$ cat config.mk
export PLATFORM = ihp-sg13g2
export DESIGN_NAME = counter_sequencer
export DESIGN_NICKNAME = d
export VERILOG_FILES = /design/src/rtl/counter_sequencer.sv
export SDC_FILE = /design/constraint.sdc
export NUM_CORES = 1
export LEC_CHECK = 0
export ABC_CLOCK_PERIOD_IN_PS = 1050
export BUFFER_PORTS_ARGS = -buffer_cell sg13g2_buf_4
export CAP_MARGIN = 20
export CORE_AREA = 22 22 85 88
export DETAILED_ROUTE_END_ITERATION = 7
export DIE_AREA = 0 0 107 110
export PLACE_DENSITY = 0.68
export SLEW_MARGIN = 15
export SYNTH_ARGS = -nofsm -noshare
export SYNTH_HDL_FRONTEND = slang
export SYNTH_SLANG_ARGS = --single-unit
export TNS_END_PERCENT = 100
$ cat constraint.sdc
create_clock -name clock -period 1.05 [get_ports clock]
set_input_delay 0.0525 -clock clock [delete_from_list [all_inputs] [get_ports clock]]
set_output_delay 0.0525 -clock clock [all_outputs]
set_load 0.1 [all_outputs]
$ cat src/rtl/counter_sequencer.sv
// counter_sequencer: round-robin command arbiter that expands step commands into inc/dec pulse bursts.
// Define COUNTER_SEQ_CHECK_EN to compile in the shadow counter and the sticky o_err mismatch flag.
module counter_sequencer #(
    parameter  int COUNT = 16,
    parameter  int NREQ  = 2,
    parameter  int STEPW = 8,
    localparam int WIDTH = $clog2(COUNT),
    localparam int IDW   = (NREQ > 1) ? $clog2(NREQ) : 1
) (
    input  logic                  clock,
    input  logic                  reset,
    input  logic [NREQ-1:0]       i_req_valid,
    output logic [NREQ-1:0]       o_req_ready,
    input  logic [NREQ-1:0]       i_req_dir,
    input  logic [NREQ*STEPW-1:0] i_req_steps,
    output logic                  o_inc,
    output logic                  o_dec,
    input  logic [WIDTH-1:0]      i_count,
    output logic                  o_busy,
    output logic                  o_done,
    output logic [IDW-1:0]        o_done_id,
    output logic                  o_err
);
    typedef enum logic [1:0] {IDLE, RUN, DONE} state_t;
    state_t state, state_nx;
    logic [IDW-1:0] ptr, id, win;
    logic [NREQ-1:0] rot;
    logic [STEPW-1:0] rem, win_steps;
    logic found, dir, win_dir, hs;
    // rotate requests so that index 0 is the round-robin pointer
    assign rot = NREQ'({i_req_valid, i_req_valid} >> ptr);
    always_comb begin
        win = '0;
        found = 1'b0;
        for (int i = 0; i < NREQ; i++) begin
            if (!found && rot[i]) begin
                found = 1'b1;
                win = IDW'((int'(ptr) + i) % NREQ);
            end
        end
    end
    always_comb begin
        win_steps = '0;
        win_dir = 1'b0;
        for (int i = 0; i < NREQ; i++) begin
            if (win == IDW'(i)) begin
                win_steps = i_req_steps[i*STEPW +: STEPW];
                win_dir = i_req_dir[i];
            end
        end
    end
    assign hs = (state == IDLE) && found;
    always_ff @(posedge clock or posedge reset) begin
        if (reset) state <= IDLE;
        else state <= state_nx;
    end
    always_comb begin
        state_nx = (state == IDLE) ? (hs ? ((win_steps == '0) ? DONE : RUN) : IDLE) :
                   (state == RUN)  ? ((rem == STEPW'(1)) ? DONE : RUN) : IDLE;
    end
    always_ff @(posedge clock or posedge reset) begin
        if (reset) begin
            ptr <= '0;
            id  <= '0;
            dir <= 1'b0;
            rem <= '0;
        end else if (hs) begin
            ptr <= (int'(win) == NREQ - 1) ? '0 : win + 1'b1;
            id  <= win;
            dir <= win_dir;
            rem <= win_steps;
        end else if (state == RUN) begin
            rem <= rem - 1'b1;
        end
    end
    always_comb begin
        o_req_ready = hs ? (NREQ'(1) << win) : '0;
        o_inc = (state == RUN) && !dir;
        o_dec = (state == RUN) && dir;
        o_busy = (state != IDLE);
        o_done = (state == DONE);
        o_done_id = (state == DONE) ? id : '0;
    end
`ifdef COUNTER_SEQ_CHECK_EN
    logic [WIDTH-1:0] shadow;
    logic err;
    always_ff @(posedge clock or posedge reset) begin
        if (reset) begin
            shadow <= '0;
            err <= 1'b0;
        end else begin
            err <= err | (i_count != shadow);
            if (o_inc) shadow <= (shadow == WIDTH'(COUNT - 1)) ? '0 : shadow + 1'b1;
            else if (o_dec) shadow <= (shadow == '0) ? WIDTH'(COUNT - 1) : shadow - 1'b1;
        end
    end
    assign o_err = err;
`else
    logic unused_count;
    assign unused_count = ^i_count;
    assign o_err = 1'b0;
`endif
endmodule

==> results.txt, run 1 <==
----------------------------------------------------
[Power]
  Sum of internal, switching and leakage power ... 2.38 mW
  Leakage power figure ... roughly 130 nW
  Ratio of total power to cell area ... roughly 1100 mW/mm^2
  Worst vdd ir ... 22.4 mV

[Setup path]
  Reg2Reg Capture Point ... rem[3]$_DFFE_PP0P_
  Stages on worst setup path ... 4
  Delay of the slowest critical-path stage ... roughly 0.21 ns
  Ordered cell list for the critical path ... or2_1, buf_1, nor3_2, buf_4
  Endpoint arrival time on the critical path ... about 0.95 ns
  Worst setup SP type ... flip-flop
  Buf/Inv on CP ... 2
  Worst Reg-to-Reg Cells ... 6
  Crit path max-delay cell type ... sg13g2_dfrbpq_2
  Worst setup slack for register-to-register paths ... roughly 0.080 ns
  Launching point of the worst reg2reg path ... state[0]$_DFF_PP0_
  Setup crit end kind ... output port
  Startpoint-to-endpoint class of the critical path ... flip-flop to output port
  Critical path required time ... 1.00 ns
  Worst Path Max Fanout ... 4
  Largest delay contributor family on the critical path ... buffers and inverters

[Worst hold path]
  Critical hold path startpoint ... i_req_dir[0]
  Endpoint of the worst hold-timing path ... dir$_DFFE_PP0P_
  Path category of the worst min-delay check ... input port to flip-flop
  Number of instances on the worst hold path ... 3

[Die]
  Placement row count ... 17
  Initial Util ... 40.5%
  Number of top-level design ports ... 34
  Horiz. Die Dim ... 107 um
  Inserted tap cell count ... 0
  Die footprint ... roughly 0.012 mm^2
  Die height ... 110 um
  Core outline area ... just over 0.004 mm^2

[Logic synthesis]
  Post-synthesis sequential element count ... 13
  Cell area after synthesis ... 0.00164 mm^2
  Count of different cell masters after synthesis ... 31
  Main flop type after synthesis ... sg13g2_dfrbpq_1
  Post-synthesis average cell area ... 15.3 um^2
  Part of the Yosys area used for sequential elements ... 38.9%
  Synth warnings ... 1
  Synthesized Nets ... between 100 and 150
  Cells after synthesis ... 107

[STA]
  PnR worst setup slack ... 0.0477 ns
  Highest clock rate ... roughly 1000 MHz
  Number of hold violations in the final report ... 0
  Total count of max-transition violations in the final report ... 0
  Period utilization ... about 95%
  Worst slew slack as a fraction of its limit ... approximately nine tenths
  Number of max-fanout violations in the final report ... 0
  Worst clock skew ... around 0.0048 ns
  Final setup vio count ... 0
  Transition time at the pin with the least slew margin ... ~0.2 ns
  Period minus WS final ... approximately 1 ns

[Routing]
  DR WL/cell ... around 26 um
  Violation count after the first detailed-route iteration ... 58
  Ratio of routed vias to standard cells ... 6.10
  Length of routed Metal3 wiring ... between 1.5 and 2 mm
  Total Wirelength ... 3.82 mm
  Antenna Violating Nets Remaining ... 0
  Metal2 Wirelength ... approximately 2.2 mm
  Drc violations ... 0
  First-pass iteration count of the detailed router ... 4
  Metal4 Routed Length ... about 130 um
  Routed via count ... between 800 and 900

[Clock network]
  Clk pin slew, worst setup/hold paths ... ~0.080 ns
  H-tree depth ... 1
  Later-pin clock latency in the skew report ... 0.17 ns
  Total clock buffers created by CTS ... 3
  Clock Tree Root ... sg13g2_buf_2
  Maximum clock insertion buffer count ... 2
  Clock tree from TritonCTS ... built
  Total of hold buffers inserted after clock tree synthesis ... 0
  TritonCTS Sinks ... 13

[Run status]
  Result of the run ... finished clean

[GRT]
  Antenna violations before repair ... 0
  Leftover overflow at the end of global routing ... 0
  Pin count of the biggest net entering global routing ... 9
  Wire length of the first global-routing pass ... 5.66 mm
  Via count of the first global-routing pass ... 900
  GRT Overall Usage ... around 4.5%

[Layout]
  Multi-input gate area ... around 900 um^2
  Register area ... approximately 640 um^2
  Net count reported at finish ... 174
  Number of filler cells placed in the layout ... between 200 and 300
  Post-route insts no fill ... roughly 150
  Growth of design area from synthesis to finish ... 29.7%
  Fraction of final layout cells with drive strength greater than 1 ... about a third
  Number of antenna cells inserted ... 0

[Place]
  Buffers added on ports ... 28
  # placed instances ... around 140
  Minimum setup slack after placement ... around 0.14 ns
  Placer congestion estimate ... 0.529
  Detailed-placement wirelength estimate ... 3.17 mm

[Run]
  Max-Cap Viols ... 0

----------------------------------------------------
-- power by group --
part	internal (mW)	switching (mW)
combinational	0.444	0.668
clock	0.0605	0.105
sequential	0.987	0.116
total	1.49	0.888
-- cell families (layout without fill, tap and decap cells) --
group	count (synthesis)	in the layout	synth area share, %
AND/OR/NAND/NOR	49	49	30.7
buffers and inverters	9	49	5.43
other	1	1	0.443
AO/OA/AOI/OAI	30	30	19.0
multiplexers	5	5	5.54
flip-flops	13	13	38.9
-- area by class of cell --
type                    count  share of cell area [%]
repair buffers             40                    23.8
clock inverters             1                   0.256
flip-flops and latches     13                    30.2
clock buffers               3                    1.28
inverters                   5                    1.37
multi-input cells          84                    42.7
tie cells                   1                   0.342
-- stage by stage --
step / util, % / hold WS, ns / setup TNS (ns) / area, um^2
after floorplan: - / 0.155 / -0.645 / 1640
after global placement: 50.4 / 0.222 / 0 / 2040
after global routing: 52.5 / 0.0272 / -0.000959 / 2120
final: 52.5 / 0.0322 / 0 / 2120
after detailed placement: 50.4 / 0.224 / 0 / 2040
after CTS: 51.8 / 0.0337 / 0 / 2090
-- routing by layer --
| layer | vias to the layer above | track usage, % | part of all wire, % |
|---|---|---|---|
| Metal1 | 475 | - | - |
| Metal3 | 28 | 6.59 | 40 |
| Metal5 | - | 0 | 0 |
| Metal2 | 393 | 11.6 | 56 |
| Metal4 | 0 | 0.204 | 3.4 |
-- state kept, by name, indices dropped and copies added, names as in the netlist --
register  flops
ptr           1
rem           8
state         2
id            1
dir           1
-- worst max path at each step --
stage,endpoint,from
6_report,o_req_ready[1],state[0]$_DFF_PP0_
5_1_grt,o_req_ready[0],state[0]$_DFF_PP0_
4_1_cts,o_req_ready[0],state[0]$_DFF_PP0_
3_5_place_dp,rem[3]$_DFFE_PP0P_,state[1]$_DFF_PP0_
3_3_place_gp,rem[3]$_DFFE_PP0P_,state[1]$_DFF_PP0_
2_1_floorplan,dir$_DFFE_PP0P_,state[0]$_DFF_PP0_
-- worst reg2reg max path: stages (launching register included) --
cell and delay [ns]:
sg13g2_dfrbpq_2 0.21, sg13g2_or2_1 0.12, sg13g2_buf_1 0.09, sg13g2_buf_1 0.13
sg13g2_o21ai_1 0.12, sg13g2_o21ai_1 0.07, sg13g2_a21o_1 0.11
-- layout by cell type (no fill, tap or decap), drive strengths merged, types with 3 or more instances in the layout --
master / instances
inv: 6
nor2: 12
and2: 3
mux2: 5
nand4: 3
a21oi: 5
buf: 43
dfrbpq: 13
nand3: 6
o21ai: 16
a21o: 7
nor4: 5
and3: 4
nand2b: 3
nand2: 4
-- synth_stat cells (2+ instances only) --
master	count	area share [%]
sg13g2_buf_4	2	1.8
sg13g2_dfrbpq_1	13	39
sg13g2_nand2_1	4	1.8
sg13g2_nor4_1	5	3.3
sg13g2_nand3_1	6	3.3
sg13g2_and4_1	2	1.8
sg13g2_mux2_1	5	5.5
sg13g2_a21o_1	7	5.4
sg13g2_and2_1	3	1.7
sg13g2_a21oi_1	4	2.2
sg13g2_nor2b_2	2	1.6
sg13g2_nor2_1	6	2.7
sg13g2_nor2_2	6	4.0
sg13g2_nand4_1	3	2.0
sg13g2_nand2b_1	2	1.1
sg13g2_and3_1	4	3.1
sg13g2_inv_1	4	1.3
sg13g2_o21ai_1	16	8.9
-- what timing repair did --
| item | 4_1_cts | 5_1_grt |
|---|---|---|
| setup endpoints to repair | 1 | 2 |
| cloned | 0 | 0 |
| resized for setup | 1 | 1 |
| pin swaps | 1 | 0 |
| setup buffers | 2 | 4 |
(Power assumes the default switching activity.)
==> run 2, diff against run 1 <==
CORE_AREA = 20 20 83 86   (was 22 22 85 88)
DIE_AREA = 0 0 103 106   (was 0 0 107 110)
==> run 2 against run 1 <==
Setup slack improved by 0.017 ns. Critical path type unchanged. Highest routed layer unchanged. Cell count increased by 2.7%. First-iteration DRC count decreased by 3.4%. Critical endpoint is now o_req_ready[0]. Largest cell class unchanged. Combinational power increased by 6%. Total power increased by 2.9%.
==> results.txt, run 2 (synthesis gave the netlist of run 1 again) <==
----------------------------------------------------
[STA]
  Number of hold violations in the final report ... 0
  Period utilization ... about 94%
  Highest clock rate ... 1020 MHz
  Total count of max-transition violations in the final report ... 0
  Final setup vio count ... 0
  Unrepaired setup endpoints after global routing ... true
  Worst slew slack as a fraction of its limit ... approximately nine tenths
  Number of max-fanout violations in the final report ... 0
  Transition time at the pin with the least slew margin ... between 0.2 and 0.25 ns
  Worst clock skew ... slightly below 0.004 ns
  Period minus WS final ... between 0.9 and 1 ns

[Die]
  Die height ... roughly 110 um
  Core outline area ... 0.00377 mm^2
  Placement row count ... 16
  Die footprint ... ~0.011 mm^2
  Inserted tap cell count ... 0
  Number of top-level design ports ... 34
  Initial Util ... 43.4%
  Horiz. Die Dim ... between 100 and 150 um

[Routing]
  Metal4 Routed Length ... 99 um
  Drc violations ... 0
  Ratio of routed vias to standard cells ... 6.11
  Antenna Violating Nets Remaining ... 0
  Total Wirelength ... ~3.8 mm
  Violation count after the first detailed-route iteration ... 56
  DR WL/cell ... roughly 25 um
  Length of routed Metal3 wiring ... roughly 1.7 mm
  First-pass iteration count of the detailed router ... 4
  Metal2 Wirelength ... approximately 2 mm
  Routed via count ... 922

[Setup path]
  Worst setup SP type ... flip-flop
  Startpoint-to-endpoint class of the critical path ... flip-flop to output port
  Worst Path Max Fanout ... 3
  Endpoint arrival time on the critical path ... approximately 0.93 ns
  Critical path required time ... 1.00 ns
  Setup crit end kind ... output port

[Clock network]
  TritonCTS Sinks ... 13
  Clock tree from TritonCTS ... built
  Clk pin slew, worst setup/hold paths ... ~0.070 ns
  Total clock buffers created by CTS ... 3
  H-tree depth ... 1
  Clock Tree Root ... sg13g2_buf_2
  Later-pin clock latency in the skew report ... 0.17 ns
  Maximum clock insertion buffer count ... 2

[GRT]
  Pin count of the biggest net entering global routing ... 9
  Antenna violations before repair ... 0
  GRT Overall Usage ... between 4 and 5%
  Wire length of the first global-routing pass ... ~5.9 mm
  Leftover overflow at the end of global routing ... 0
  Via count of the first global-routing pass ... just over 900

[Layout]
  Net count reported at finish ... about 180
  Commonest non-fill, non-tap cell in the layout ... sg13g2_buf_4
  Top register by number of flip-flops ... rem
  Registers with the highest flip-flop counts ... rem: 8 flops, state: 2 flops
  Number of antenna cells inserted ... 0
  Highest-count cells in the layout ignoring fill and taps ... 26 x sg13g2_buf_4, 16 x sg13g2_o21ai_1, 12 x sg13g2_buf_1, 11 x sg13g2_dfrbpq_1
  Finished Cell Area ... around 0.0022 mm^2
  Growth of design area from synthesis to finish ... 33.6%
  Flip-flop count of the largest register after layout ... 8
  Fraction of final layout cells with drive strength greater than 1 ... 35.1%

[Place]
  Instance area at placement ... between 0.002 and 0.0025 mm^2
  Placer congestion estimate ... about 0.55
  Buffers added on ports ... 28
  Detailed-placement wirelength estimate ... 3.14 mm

[Power]
  Ratio of total power to cell area ... 1120 mW/mm^2
  Sum of internal, switching and leakage power ... around 2.4 mW
  Leakage power figure ... 114 nW
  Worst vdd ir ... between 6 and 7 mV

[Worst hold path]
  Path category of the worst min-delay check ... input port to flip-flop

[Run]
  Max-Cap Viols ... 0

[Run status]
  Result of the run ... finished clean

----------------------------------------------------
[run 2: changes by cell type in the layout (fill, tap and decap cells not counted)]
cell / before / now
sg13g2_nand2b_2: 1 / 2
sg13g2_buf_8: 1 / 3
sg13g2_buf_1: 10 / 12
sg13g2_nand2b_1: 2 / 1
sg13g2_or2_1: 1 / 0
sg13g2_or2_2: 1 / 2
sg13g2_buf_2: 5 / 6
sg13g2_buf_4: 27 / 26
[run 2: what timing repair did]
item | in CTS | in global routing
endpoints found under the setup margin | 1 | 7
hold buffers | 0 | 0
gates resized for setup | 3 | 5
endpoints found under the hold margin | 0 | 0
setup buffers | 2 | 7
pin swaps | 1 | 2
[run 2: cell type report]
class | instances | area [um^2]
Sequential cell | 13 | 640
Clock inverter | 1 | 5.44
Fill cell | 215 | 1590
Tie cell | 1 | 7.26
Multi-Input combinational cell | 84 | 914
Timing Repair Buffer | 44 | 562
Clock buffer | 3 | 27.2
Inverter | 5 | 29.0
[run 2: report_power, final]
group | internal, mW | switching [mW]
Clock | 0.0605 | 0.105
Combinational | 0.492 | 0.683
Sequential | 0.987 | 0.120
Total | 1.54 | 0.908
[run 2: path summary, 6_finish.rpt]
path	startpoint	end	slack, ns	cells past startpoint
hold reg to reg	id$_DFFE_PP0P_	id$_DFFE_PP0P_	0.32	1
setup reg to reg	state[1]$_DFF_PP0_	rem[3]$_DFFE_PP0P_	0.11	6
min in group asynchronous	reset	rem[1]$_DFFE_PP0P_	0.19	2
hold / removal	i_req_dir[0]	dir$_DFFE_PP0P_	0.05	3
setup / recovery	state[1]$_DFF_PP0_	o_req_ready[0]	0.07	5
max in group asynchronous	reset	ptr$_DFFE_PP0P_	0.65	3
[run 2: per-stage QoR]
step	hold WS (ns)	cells	TNS (ns)	worst slack [ns]	util, %
after floorplan	0.155	107	-0.645	-0.234	-
after global placement	0.222	138	0	0.129	54.1
after detailed placement	0.235	138	0	0.113	54.1
after CTS	0.0390	144	0	0.0101	55.7
after global routing	0.0376	151	-0.00236	-0.00236	57.9
final	0.0490	151	0	0.0651	57.9
[run 2: worst max-delay path, stage by stage (launching register included)]
cell and delay, ns:
sg13g2_dfrbpq_2 0.21, sg13g2_or2_2 0.15, sg13g2_nand2b_2 0.12, sg13g2_buf_8 0.08, sg13g2_nor2_2 0.08, sg13g2_buf_8 0.12
[run 2: routing by layer]
metal	track usage [%]	part of all wire (%)
Metal2	12.9	53
Metal3	7.64	45
Metal4	0	2.6
Metal5	0	0
==> run 3, diff against run 2 <==
==> constraint.sdc (replaced) <==
create_clock -name clock -period 1.05 [get_ports clock]
set_input_delay 0.105 -clock clock [delete_from_list [all_inputs] [get_ports clock]]
set_output_delay 0.105 -clock clock [all_outputs]
set_load 0.1 [all_outputs]
==> run 3 against run 2 <==
Combinational power is essentially flat. Via count rose by 5.1%. Register-to-register slack worse by 0.05 ns. Setup slack got worse by 0.042 ns. Final area rose by 0.41%. First-iteration DRC count increased by 73%. Clock skew up 0.0073 ns. Critical path depth shrank 1. Sequential share of layout area fell by 0.12 points. Sequential power is essentially flat. Worst hold slack better by 0.036 ns. Global-route usage grew 0.19 points. Critical path type unchanged.
==> results.txt, run 3 (synthesis gave the netlist of run 1 again) <==
----------------------------------------------------
[Routing]
  Length of routed Metal3 wiring ... about 1.7 mm
  First-pass iteration count of the detailed router ... 4
  Ratio of routed vias to standard cells ... about 6.3
  Violation count after the first detailed-route iteration ... 97
  Antenna Violating Nets Remaining ... 0
  DR WL/cell ... ~26 um
  Metal2 Wirelength ... about 2 mm
  Routed via count ... just under 1000
  Drc violations ... 0
  Total Wirelength ... 3.92 mm
  Metal4 Routed Length ... about 240 um

[Setup path]
  Crit path max-delay cell type ... sg13g2_dfrbpq_2
  Worst setup SP type ... flip-flop
  Critical Path Source ... state[0]$_DFF_PP0_
  Worst Path Max Fanout ... 4
  Startpoint-to-endpoint class of the critical path ... flip-flop to output port
  Critical path required time ... approximately 0.94 ns
  Worst path most repeated cell ... sg13g2_buf_8
  Endpoint arrival time on the critical path ... 0.92 ns
  Launching point of the worst reg2reg path ... state[0]$_DFF_PP0_
  Setup crit end kind ... output port
  Ordered cell list for the critical path ... or2_1, buf_8, nor3_2, buf_8
  Delay of the slowest critical-path stage ... about 0.22 ns

[Run status]
  Result of the run ... finished clean

[Place]
  Detailed-placement wirelength estimate ... around 3.1 mm
  Instance area at placement ... 0.00204 mm^2
  Buffers added on ports ... 28
  Placer congestion estimate ... ~0.55

[Worst hold path]
  Path category of the worst min-delay check ... input port to flip-flop
  Critical hold path startpoint ... i_req_dir[0]

[Layout]
  Top register by number of flip-flops ... rem
  Net count reported at finish ... between 150 and 200
  Number of antenna cells inserted ... 0
  Commonest non-fill, non-tap cell in the layout ... sg13g2_buf_4
  Highest-count cells in the layout ignoring fill and taps ... 26 x sg13g2_buf_4, 16 x sg13g2_o21ai_1, 16 x sg13g2_buf_1, 11 x sg13g2_dfrbpq_1
  Fraction of final layout cells with drive strength greater than 1 ... about a third
  Flip-flop count of the largest register after layout ... 8
  Finished Cell Area ... between 0.002 and 0.0025 mm^2
  Util after Layout ... between 50% and 60%
  Growth of design area from synthesis to finish ... 34.1%
  Registers with the highest flip-flop counts ... rem: 8 flops, state: 2 flops

[Clock network]
  Maximum clock insertion buffer count ... 2
  Clk pin slew, worst setup/hold paths ... around 0.080 ns
  Total clock buffers created by CTS ... 3
  H-tree depth ... 1
  Later-pin clock latency in the skew report ... about 0.18 ns
  TritonCTS Sinks ... 13
  Clock Tree Root ... sg13g2_buf_2
  Clock tree from TritonCTS ... built

[GRT]
  Leftover overflow at the end of global routing ... 0
  Wire length of the first global-routing pass ... roughly 6.1 mm
  GRT Overall Usage ... between 5 and 6%
  Pin count of the biggest net entering global routing ... 9
  Antenna violations before repair ... 0
  Via count of the first global-routing pass ... 951

[Die]
  Die height ... approximately 110 um
  Number of top-level design ports ... 34
  Placement row count ... 16
  Inserted tap cell count ... 0
  Core outline area ... roughly 0.0038 mm^2
  Initial Util ... 43.4%
  Die footprint ... roughly 0.011 mm^2
  Horiz. Die Dim ... about 100 um

[STA]
  Number of hold violations in the final report ... 0
  Number of max-fanout violations in the final report ... 0
  Worst slack on hold paths ... 0.0849 ns
  Total count of max-transition violations in the final report ... 0
  Sum of negative setup slack ... 0 ns
  Unrepaired setup endpoints after global routing ... true
  Period minus WS final ... slightly above 1 ns
  Final setup vio count ... 0
  Highest clock rate ... 974 MHz
  Period utilization ... 97.8%
  Worst slew slack as a fraction of its limit ... 90.9%
  Worst clock skew ... about 0.011 ns
  Transition time at the pin with the least slew margin ... between 0.2 and 0.25 ns

[Power]
  Worst vdd ir ... approximately 5.8 mV
  Sum of internal, switching and leakage power ... 2.47 mW
  Leakage power figure ... 111 nW
  Ratio of total power to cell area ... between 1000 and 1500 mW/mm^2

[Run]
  Max-Cap Viols ... 0

----------------------------------------------------
run 3: where the power goes:
part | switching (mW) | internal [mW] | total, mW
Clock | 0.106 | 0.0605 | 0.167
Sequential | 0.118 | 0.987 | 1.11
Combinational | 0.697 | 0.498 | 1.20
run 3: per-layer routing:
layer / global-route usage [%] / part of all wire [%] / up-vias
Metal3: 7.93 / 44 / 48
Metal1: - / - / 490
Metal4: 0.138 / 6.1 / 0
Metal2: 13.2 / 50 / 431
Metal5: 0 / 0 / -
run 3: path summary, 6_finish.rpt:
kind / endpoint / slack (ns) / cells past startpoint
setup / recovery: o_req_ready[1] / 0.02 / 4
hold / removal: dir$_DFFE_PP0P_ / 0.08 / 3
setup reg to reg: rem[3]$_DFFE_PP0P_ / 0.06 / 6
hold reg to reg: id$_DFFE_PP0P_ / 0.32 / 1
max in group asynchronous: rem[5]$_DFFE_PP0P_ / 0.56 / 3
min in group asynchronous: ptr$_DFFE_PP0P_ / 0.31 / 2
run 3: per-stage QoR:
stage          setup WS, ns  std cells
5_1_grt             -0.0479        153
4_1_cts             -0.0110        143
3_3_place_gp          0.142        138
2_1_floorplan        -0.234        107
3_5_place_dp         0.0841        138
6_report             0.0232        153
run 3: timing repair:
item / 4_1_cts / 5_1_grt
pin swaps: 1 / 5
endpoints found under the setup margin: 2 / 6
gates resized for setup: 2 / 3
hold buffers: 0 / 0
gates cloned: 0 / 0
setup buffers: 1 / 10
run 3: final cells by class:
type | count | area (um^2)
Tie cell | 1 | 7.26
Inverter | 5 | 29.0
Clock inverter | 1 | 5.44
Fill cell | 222 | 1580
Timing Repair Buffer | 46 | 573
Sequential cell | 13 | 640
Clock buffer | 3 | 27.2
Multi-Input combinational cell | 84 | 913
run 3: critical path, delay by kind of cell (launching register included):
kind,cells,cell delay [ns]
AND/OR/NAND/NOR,2,0.29
buffers and inverters,2,0.24
flip-flops,1,0.22
